**config.mk**
```make
export PLATFORM = ihp-sg13g2
export DESIGN_NAME = adder_share_arb
export DESIGN_NICKNAME = d
export VERILOG_FILES = /design/src/rtl/adder_share_arb.sv
export SDC_FILE = /design/constraint.sdc
export NUM_CORES = 1
export LEC_CHECK = 0
export BUFFER_PORTS_ARGS = -buffer_cell sg13g2_buf_4
export CORE_MARGIN = 24
export CORE_UTILIZATION = 47
export CTS_CLUSTER_SIZE = 6
export DETAILED_ROUTE_END_ITERATION = 10
export PLACE_DENSITY = 0.82
export SLEW_MARGIN = 20
export SYNTH_ARGS = -nofsm -noshare
export SYNTH_HDL_FRONTEND = slang
export SYNTH_SLANG_ARGS = --single-unit
export TNS_END_PERCENT = 10
```
**constraint.sdc**
```tcl
create_clock -name clk -period 2.9 [get_ports clk]
set_input_delay 0.58 -clock clk [delete_from_list [all_inputs] [get_ports clk]]
set_output_delay 0.58 -clock clk [all_outputs]
set_load 0.03 [all_outputs]
```
**src/rtl/adder_share_arb.sv**
```systemverilog
// rtl/adder_share_arb.sv - one W-bit adder time-shared by NREQ requesters via round-robin
// Optional carry-in per requester: define ADDER_SHARE_ARB_CIN_EN
module adder_share_arb #(
  parameter int NREQ = 4,
  parameter int W = 12,
  localparam int IDW = (NREQ > 1) ? $clog2(NREQ) : 1
) (
  input  logic                clk,
  input  logic                rst_n,
  input  logic [NREQ-1:0]     req_valid,
  output logic [NREQ-1:0]     req_ready,
  input  logic [NREQ*W-1:0]   req_a,
  input  logic [NREQ*W-1:0]   req_b,
`ifdef ADDER_SHARE_ARB_CIN_EN
  input  logic [NREQ-1:0]     req_cin,
`endif
  output logic                res_valid,
  input  logic                res_ready,
  output logic [W:0]          res_sum,
  output logic [IDW-1:0]      res_id
);

  typedef enum logic {EMPTY, FULL} state_t;

  state_t         state, state_next;
  logic [IDW-1:0] rr_ptr;
  logic [IDW-1:0] grant;
  logic [IDW-1:0] idx;
  logic           found;
  logic           drain;
  logic           accept;
  logic [W-1:0]   a_sel, b_sel;
  logic           cin;
  logic [W:0]     sum_next;

  function automatic logic [IDW-1:0] wrap_idx(input logic [IDW-1:0] base, input int k);
    int s;
    s = int'(base) + k;
    if (s >= NREQ) s = s - NREQ;
    return IDW'(s);
  endfunction

  // First valid requester at or above rr_ptr, wrapping past NREQ-1
  always_comb begin
    found = 1'b0;
    grant = '0;
    idx   = '0;
    for (int k = 0; k < NREQ; k++) begin
      idx = wrap_idx(rr_ptr, k);
      if (!found && req_valid[idx]) begin
        found = 1'b1;
        grant = idx;
      end
    end
  end

  assign res_valid = (state == FULL);
  assign drain     = res_valid & res_ready;
  // Reset cycles never transfer, so accept is masked by rst_n
  assign accept    = rst_n & ((state == EMPTY) | drain) & found;

  always_comb begin
    req_ready = '0;
    if (accept) req_ready[grant] = 1'b1;
  end

  assign a_sel = req_a[grant*W +: W];
  assign b_sel = req_b[grant*W +: W];

`ifdef ADDER_SHARE_ARB_CIN_EN
  assign cin = req_cin[grant];
`else
  assign cin = 1'b0;
`endif

  assign sum_next = {1'b0, a_sel} + {1'b0, b_sel} + {{W{1'b0}}, cin};

  always_comb begin
    state_next = state;
    if (accept)     state_next = FULL;
    else if (drain) state_next = EMPTY;
  end

  always_ff @(posedge clk) begin
    if (!rst_n) begin
      state   <= EMPTY;
      res_sum <= '0;
      res_id  <= '0;
      rr_ptr  <= '0;
    end else begin
      state <= state_next;
      if (accept) begin
        res_sum <= sum_next;
        res_id  <= grant;
        rr_ptr  <= (grant == IDW'(NREQ - 1)) ? '0 : grant + 1'b1;
      end
    end
  end

endmodule
```
==> results of run 1 <==
cells by family (layout without fill, tap and decap cells):
logic type	count (synthesis)	count (layout)	synth area share (%)
flip-flops	18	18	25.62
AO/OA/AOI/OAI	45	45	13.28
XOR/XNOR	23	23	9.700
AND/OR/NAND/NOR	69	69	17.87
buffers and inverters	22	156	6.221
multiplexers	25	25	27.10
other	1	18	0.2109
registers in the layout, summed over array words and instances (netlist names):
signal	count
res_valid	1
rr_ptr	2
res_sum	13
res_id	2
layout by cell type (no fill, tap or decap), types with 4 or more instances in the layout:
master    count
buf_4       128
mux4_1       24
o21ai_1      23
dfrbpq_1     18
tiehi        18
nand3_1      17
xnor2_1      17
nand2_1      16
inv_1        13
buf_1        13
a21oi_1      10
nor2_1        9
and2_1        6
nor3_1        6
xor2_1        6
nand2b_1      4
a221oi_1      4
a22oi_1       4
power by group through the flow:
| stage | clock [mW] | sequential (mW) | combinational (mW) |
|---|---|---|---|
| 2_1_floorplan | 0 | 0.512 | 0.355 |
| 3_3_place_gp | 0 | 0.458 | 0.622 |
| 3_5_place_dp | 0 | 0.460 | 0.634 |
| 4_1_cts | 0.126 | 0.456 | 0.635 |
| 5_1_grt | 0.137 | 0.464 | 0.681 |
| 6_report | 0.122 | 0.454 | 0.630 |
final cells by class:
cell class	instances	area [um^2]	area share, %
Sequential cell	18	881.8	16.31
Clock buffer	5	72.58	1.342
Inverter	11	59.88	1.107
Tie cell	18	130.6	2.416
Timing Repair Buffer	138	1912	35.37
Multi-Input combinational cell	162	2339	43.26
Clock inverter	2	10.89	0.2013
worst paths after layout:
kind / to / cells after the start / from / slack (ns)
worst max-delay path: req_ready[2] / 9 / req_valid[0] / 0.34
worst min-delay path: res_sum[6] / 2 / res_sum[6] / 0.29
worst max register to register: res_sum[11] / 11 / rr_ptr[1] / 0.65
worst min register to register: res_sum[6] / 2 / res_sum[6] / 0.29
per-stage QoR:
stage               setup slack (ns)  power, mW  std cells  cell area, um^2  util, %
detailed placement            0.2676      1.094        347             5323    78.49
floorplan                     0.7114     0.8667        220             3565        -
global placement              0.3383      1.080        347             5323    78.49
global route                  0.2306      1.282        354             5407    79.72
CTS                           0.3400      1.218        354             5407    79.72
finish                        0.3434      1.206        354             5407    79.72
per-layer routing:
layer   wire length [um]  global-route usage (%)  up-vias  share of wire [%]
Metal5                 0                       0        -                  0
Metal4                58                       0        0               0.56
Metal1                 -                       -     1081                  -
Metal3              4980                   13.80       15                 48
Metal2              5401                   19.20      878                 52
worst max-delay path: stages:
cell and delay, ns:
buf_4 0.07, a21oi_1 0.08, o21ai_1 0.09, a21oi_2 0.27
buf_1 0.25, buf_1 0.27, inv_1 0.09, nor3_1 0.12
buf_4 0.15
==> flow_metrics.tcl, run 1 <==
set metrics [dict create \
    grt_pass1_wl_mm 15.82 \
    power_switching_mw 0.3813 \
    ys_seq_elements 18 \
    max-cap-violations 0 \
    fin_skew_ns 0.003948 \
    syn_inst 203 \
    synth_seq_area_share_pct 25.62 \
    clockPowerShare_pct 10.1 \
    antenna_found_initial 0 \
    core_area_mm2 0.006782 \
    yosysMostFrequentCell "mux4_1" \
    yosysTopAreaCell "mux4_1" \
    worstPathMaxFanout 8 \
    cellPowerDensity_mw_per_mm2 223.0 \
    htreeDepth 2 \
    ant_nets 0 \
    wl_mm 10.44 \
    min_period_over_period_pct 88.16 \
    ios 123 \
    ir_drop_mv 1.609 \
    timing.hold.ws_ns 0.2895 \
    via_count 1974 \
    synth_top_cells_by_count "24 x mux4_1, 23 x o21ai_1, 18 x dfrbpq_1, 17 x nand3_1, 17 x xnor2_1" \
    portBuffers 122 \
    final_layout_size_suffix_gt1_share_pct 37.85 \
    rsz0062_at_grt "false" \
    worstSetupPathType "primary input to output port" \
    comb_power_share_pct 52.2 \
    drt_pass1_iterations 4 \
    avgSynthCellArea_um2 16.96 \
    cts_setup_buffers 0 \
    cts-root-buf "buf_4" \
    path_clk_slew_ns 0.04 \
    cts_tree "done" \
    synth_top_cell_area_share_pct 26.57 \
    die_h_um 133.6 \
    clock_path_buffers 2 \
    seqPwrFrac_pct 37.7 \
    p_sw_share_pct 31.62 \
    fmax_ghz 0.3911 \
    diodes 0 \
    p_leak_nw 137.1 \
    drv_fanout 0 \
    routedWlPerCell_um 29.49 \
    netlist_area_mm2 0.003442 \
    fill_cells 282 \
    hp-class "flip-flop to flip-flop" \
    synth_area_leaders "mux4_1 27%, dfrbpq_1 26%, xnor2_1 7.2%" \
    initial_core_util_pct 50.75 \
    fp.dieArea_mm2 0.01784 \
    tightestPinTransition_ns 0.3059 \
    synthToLayoutAreaGrowth_pct 57.09 \
    grt_max_degree 9 \
    synth_flop_cell "dfrbpq_1" \
    grt_pass1_vias 2214 \
    start_kind "primary input" \
    slew_viol_final 0 \
    required_ns 2.32 \
    dpl.hpwl_mm 9.439 \
    row_count 21 \
    max_slew_margin_pct 87.80 \
    layout.nets 457 \
    ys_types 32 \
    cts_made_buffers 5 \
    synth-warning-count 1 \
    track_usage_pct 8.109 \
    place_congestion 0.5920 \
    drtIter0Drc 91 \
    drc_errors 0 \
    taps 0 \
    period_needed_ns 2.557 \
    endpoint_kind "output port" \
    clk_latency_ns 0.19 \
    cts_resized 0 \
    setup_violations 0 \
    status "finished, final reports clean" \
    clock_sinks 18 \
    hold_viol_final 0 \
    p_int_mw 0.8244 \
    cts_hold_buf 0 \
    avgViaCountPerCell 5.576 \
    setup_tns_ns 0 \
    die_x_um 133.6 \
    grt_overflow 0 \
    cp.arrival_ns 1.98 \
]
(Power assumes the default switching activity.)
==> run 2: changes to the inputs <==
- RECOVER_POWER: not set -> 50
==> flow_metrics.tcl, run 2 (synthesis gave the netlist of run 1 again) <==
set metrics [dict create \
    setup_violations 0 \
    p_int_mw 0.7827 \
    clockPowerShare_pct 10.5 \
    min_period_over_period_pct 89.69 \
    seqPwrFrac_pct 38.8 \
    clock_path_buffers 2 \
    cts_made_buffers 5 \
    taps 0 \
    power_switching_mw 0.3774 \
    grt_pass1_vias 2214 \
    die_x_um 133.6 \
    final_layout_size_suffix_gt1_share_pct 32.77 \
    slew_viol_final 0 \
    cts-root-buf "buf_4" \
    metal3_length_mm 4.978 \
    drt_pass1_iterations 4 \
    metal2_length_mm 5.418 \
    htreeDepth 2 \
    clk_latency_ns 0.19 \
    timing.hold.ws_ns 0.2854 \
    path_clk_slew_ns 0.04 \
    layout.nets 457 \
    fmax_ghz 0.3845 \
    post_dp_cell_area_mm2 0.005323 \
    final_common_cell "buf_4" \
    initial_core_util_pct 50.75 \
    grt_pass1_wl_mm 15.82 \
    endpoint_kind "output port" \
    clock_sinks 18 \
    track_usage_pct 8.109 \
    post-place-ws_ns 0.2676 \
    design_area_mm2 0.005276 \
    diodes 0 \
    rsz0062_at_grt "false" \
    cp.arrival_ns 2.02 \
    cts_setup_buffers 0 \
    max_slew_margin_pct 87.75 \
    core_area_mm2 0.006782 \
    worst_slack_ns 0.2990 \
    setup_tns_ns 0 \
    p_sw_share_pct 32.53 \
    required_ns 2.32 \
    top_regs "res_sum: 13 flops, res_id: 2 flops, rr_ptr: 2 flops" \
    period_needed_ns 2.601 \
    dr.max_layer_used "Metal4" \
    largest_reg_flops 13 \
    grt_overflow 0 \
    synthToLayoutAreaGrowth_pct 53.29 \
    routedWlPerCell_um 29.56 \
    ir_drop_mv 1.628 \
    grt_max_degree 9 \
    wl_mm 10.46 \
    status "finished, final reports clean" \
    ant_nets 0 \
    via_count 1990 \
    start_kind "primary input" \
    cellPowerDensity_mw_per_mm2 219.9 \
    hp-class "flip-flop to flip-flop" \
    portBuffers 122 \
    final_cell_mix "110 x buf_4, 31 x buf_1, 24 x mux4_1" \
    dpl.hpwl_mm 9.439 \
    p_leak_nw 140.9 \
    metal4_length_um 65 \
    antenna_found_initial 0 \
    fp.dieArea_mm2 0.01784 \
    place_congestion 0.5920 \
    hold_viol_final 0 \
    tightestPinTransition_ns 0.3072 \
    worstPathMaxFanout 8 \
    cts_tree "done" \
    cts_hold_buf 0 \
    avgViaCountPerCell 5.621 \
    max-cap-violations 0 \
    ios 123 \
    row_count 21 \
    die_h_um 133.6 \
    drv_fanout 0 \
    fin_skew_ns 0.004180 \
    cts_resized 0 \
    drtIter0Drc 77 \
    drc_errors 0 \
    regMostFlops "res_sum" \
    comb_power_share_pct 50.7 \
    worstSetupPathType "primary input to output port" \
    total_power_mw 1.160 \
]
## run 2: changes by cell type in the layout (fill, tap and decap cells not counted)
| cell | previous run | this run |
|---|---|---|
| buf_1 | 13 | 31 |
| buf_4 | 128 | 110 |
## run 2: cell type report
class                      count  area, um^2
multi-input combinational    162        2339
timing repair buffer         138        1782
fill                         294        1506
sequential                    18       881.8
tie                           18       130.6
clock buffer                   5       72.58
inverter                      11       59.88
clock inverter                 2       10.89
## run 2: power groups by stage
stage               Clock [mW]  Sequential (mW)  Combinational (mW)
detailed placement           0            0.460               0.634
global route             0.137            0.459               0.640
CTS                      0.126            0.456               0.635
global placement             0            0.458               0.622
finish                   0.122            0.450               0.588
floorplan                    0            0.512               0.355
## run 2: critical path, stage by stage
cell     delay, ns
buf_1         0.09
a21oi_1       0.10
o21ai_1       0.09
a21oi_2       0.27
buf_1         0.26
buf_1         0.27
inv_1         0.09
nor3_1        0.12
buf_4         0.15
## run 2: routing by layer
metal,track usage [%],vias to the layer above
Metal5,0,-
Metal4,0,0
Metal3,13.80,20
Metal2,19.20,891
Metal1,-,1079
## run 2: path summary, 6_finish.rpt
check / endpoint / cells past startpoint / from / slack, ns
min: res_sum[6] / 2 / res_sum[6] / 0.29
max: req_ready[2] / 9 / req_valid[0] / 0.30
max reg2reg: res_sum[9] / 12 / rr_ptr[1] / 0.66
min reg2reg: res_sum[6] / 2 / res_sum[6] / 0.29
## run 2: per-stage QoR
step | instances | utilization, %
final | 354 | 77.80
after global routing | 354 | 77.80
after CTS | 354 | 79.72
after detailed placement | 347 | 78.49
after global placement | 347 | 78.49
after floorplan | 220 | -
==> run 3: changes to the inputs <==
- ABC_AREA: not set -> 1
- CTS_BUF_LIST: not set -> sg13g2_buf_2
- PLACE_DENSITY: 0.82 -> 0.8
==> flow_metrics.tcl, run 3 <==
set metrics [dict create \
    synth_flop_cell "dfrbpq_1" \
    required_ns 2.97 \
    place_congestion 0.6014 \
    hp-class "flip-flop to flip-flop" \
    synth_top_cell_area_share_pct 23.78 \
    grt_max_degree 9 \
    final_layout_size_suffix_gt1_share_pct 28.37 \
    avgSynthCellArea_um2 10.94 \
    status "finished, final reports clean" \
    clock_path_buffers 2 \
    routedWlPerCell_um 23.48 \
    rsz0062_at_grt "true" \
    slew_viol_final 0 \
    yosysMostFrequentCell "nand2_1" \
    tightestPinTransition_ns 0.2486 \
    worstPathMaxFanout 8 \
    cp_common_cell "nand2_1" \
    ios 123 \
    initial_core_util_pct 50.22 \
    max_stage_delay_ns 0.18 \
    cts_tree "done" \
    multi_input_area_mm2 0.002475 \
    fill_cells 368 \
    min_from "res_sum[2]" \
    cp.arrival_ns 2.72 \
    core_area_mm2 0.007385 \
    avgViaCountPerCell 5.286 \
    cts-root-buf "buf_2" \
    final_cell_mix "106 x buf_4, 92 x nand2_1, 44 x buf_1" \
    drv_fanout 0 \
    layout.nets 607 \
    drt_pass1_iterations 4 \
    worstSetupPathType "primary input to flip-flop" \
    top_regs "res_sum: 13 flops, res_id: 2 flops, rr_ptr: 2 flops" \
    metal2_length_mm 5.830 \
    drtIter0Drc 154 \
    clock_sinks 18 \
    synth-warning-count 1 \
    track_usage_pct 8.284 \
    ant_nets 0 \
    min_period_over_period_pct 91.32 \
    yosysTopAreaCell "dfrbpq_1" \
    wl_mm 11.84 \
    r2r-start "rr_ptr[0]" \
    die_h_um 136.8 \
    setup_tns_ns 0 \
    grt_pass1_wl_mm 17.83 \
    endpoint_kind "flip-flop" \
    fp.dieArea_mm2 0.01872 \
    period_needed_ns 2.648 \
    drc_errors 0 \
    setup_violations 0 \
    grt_pass1_vias 2763 \
    ys_types 26 \
    synth_area_leaders "dfrbpq_1 24%, nand2_1 18%, a22oi_1 7.9%" \
    htreeDepth 2 \
    slowest_stage "buf_1" \
    via_count 2664 \
    antenna_found_initial 0 \
    max-cap-violations 0 \
    fin_skew_ns 0.009609 \
    max_slew_margin_pct 90.09 \
    cts_hold_buf 0 \
    clk_latency_ns 0.20 \
    hold_viol_final 0 \
    cts_made_buffers 5 \
    fmax_ghz 0.3776 \
    diodes 0 \
    synth_seq_area_share_pct 23.78 \
    synthToLayoutAreaGrowth_pct 51.66 \
    ys_seq_elements 18 \
    seq_area_um2 881.8 \
    metal3_length_mm 5.747 \
    regMostFlops "res_sum" \
    synth_top_cells_by_count "92 x nand2_1, 37 x nor2_1, 30 x inv_1, 28 x a21oi_1, 27 x a22oi_1" \
    grt_overflow 0 \
    start_kind "primary input" \
    row_count 22 \
    taps 0 \
    netlist_area_mm2 0.003709 \
    metal4_length_um 257 \
    portBuffers 122 \
    final_common_cell "buf_4" \
    largest_reg_flops 13 \
    path_clk_slew_ns 0.06 \
    syn_inst 339 \
    cp-startpoint "req_valid[1]" \
    dpl.hpwl_mm 10.58 \
    die_x_um 136.8 \
]
[run 3: final timing paths]
| path | end | slack [ns] | cells after the start |
|---|---|---|---|
| max | res_sum[11] | 0.25 | 26 |
| min | res_sum[2] | 0.32 | 2 |
| max reg2reg | res_sum[11] | 0.28 | 23 |
| min reg2reg | res_sum[2] | 0.32 | 2 |
[run 3: critical path, delay by kind of cell]
kind            cells  cell delay [ns]
simple gates       18             1.28
buf+inv             5             0.52
xor+xnor            1             0.17
compound gates      2             0.17
[run 3: metrics by stage]
stage	cells	util (%)	hold slack, ns	cell area [um^2]	setup WS (ns)
final	504	76.17	0.3163	5625	0.2518
after global routing	504	76.17	0.3342	5625	-0.007584
after CTS	495	76.56	0.3211	5654	0.1673
after detailed placement	488	75.80	0.3035	5597	-0.02872
after global placement	488	75.80	0.2903	5597	0.06173
after floorplan	356	-	0.3409	3832	0.3659
[run 3: cell type report]
type,count,share of cell area [%]
flip-flops and latches,18,15.68
inverters,32,3.161
clock buffers,5,0.8065
clock inverters,2,0.1935
repair buffers,155,33.84
tie cells,18,2.323
multi-input cells,274,44.00
[run 3: timing repair]
action	CTS	global route
setup buffers	0	9
gates resized for setup	0	5
endpoints found under the setup margin	0	5
[run 3: kinds of logic after synthesis]
family	Yosys count	share of synthesized area [%]
AO/OA/AOI/OAI	68	18.81
other	1	0.1957
XOR/XNOR	16	6.264
AND/OR/NAND/NOR	190	41.25
flip-flops	18	23.78
buffers and inverters	46	9.690
[run 3: layer usage]
layer / share of wire, % / track usage [%]
Metal3: 49 / 14.56
Metal4: 2.2 / 0
Metal2: 49 / 19.01
Metal5: 0 / 0
Power of run 3 is not shown: default switching activity piles up to over one toggle a cycle in this logic, so the estimate is an artifact.
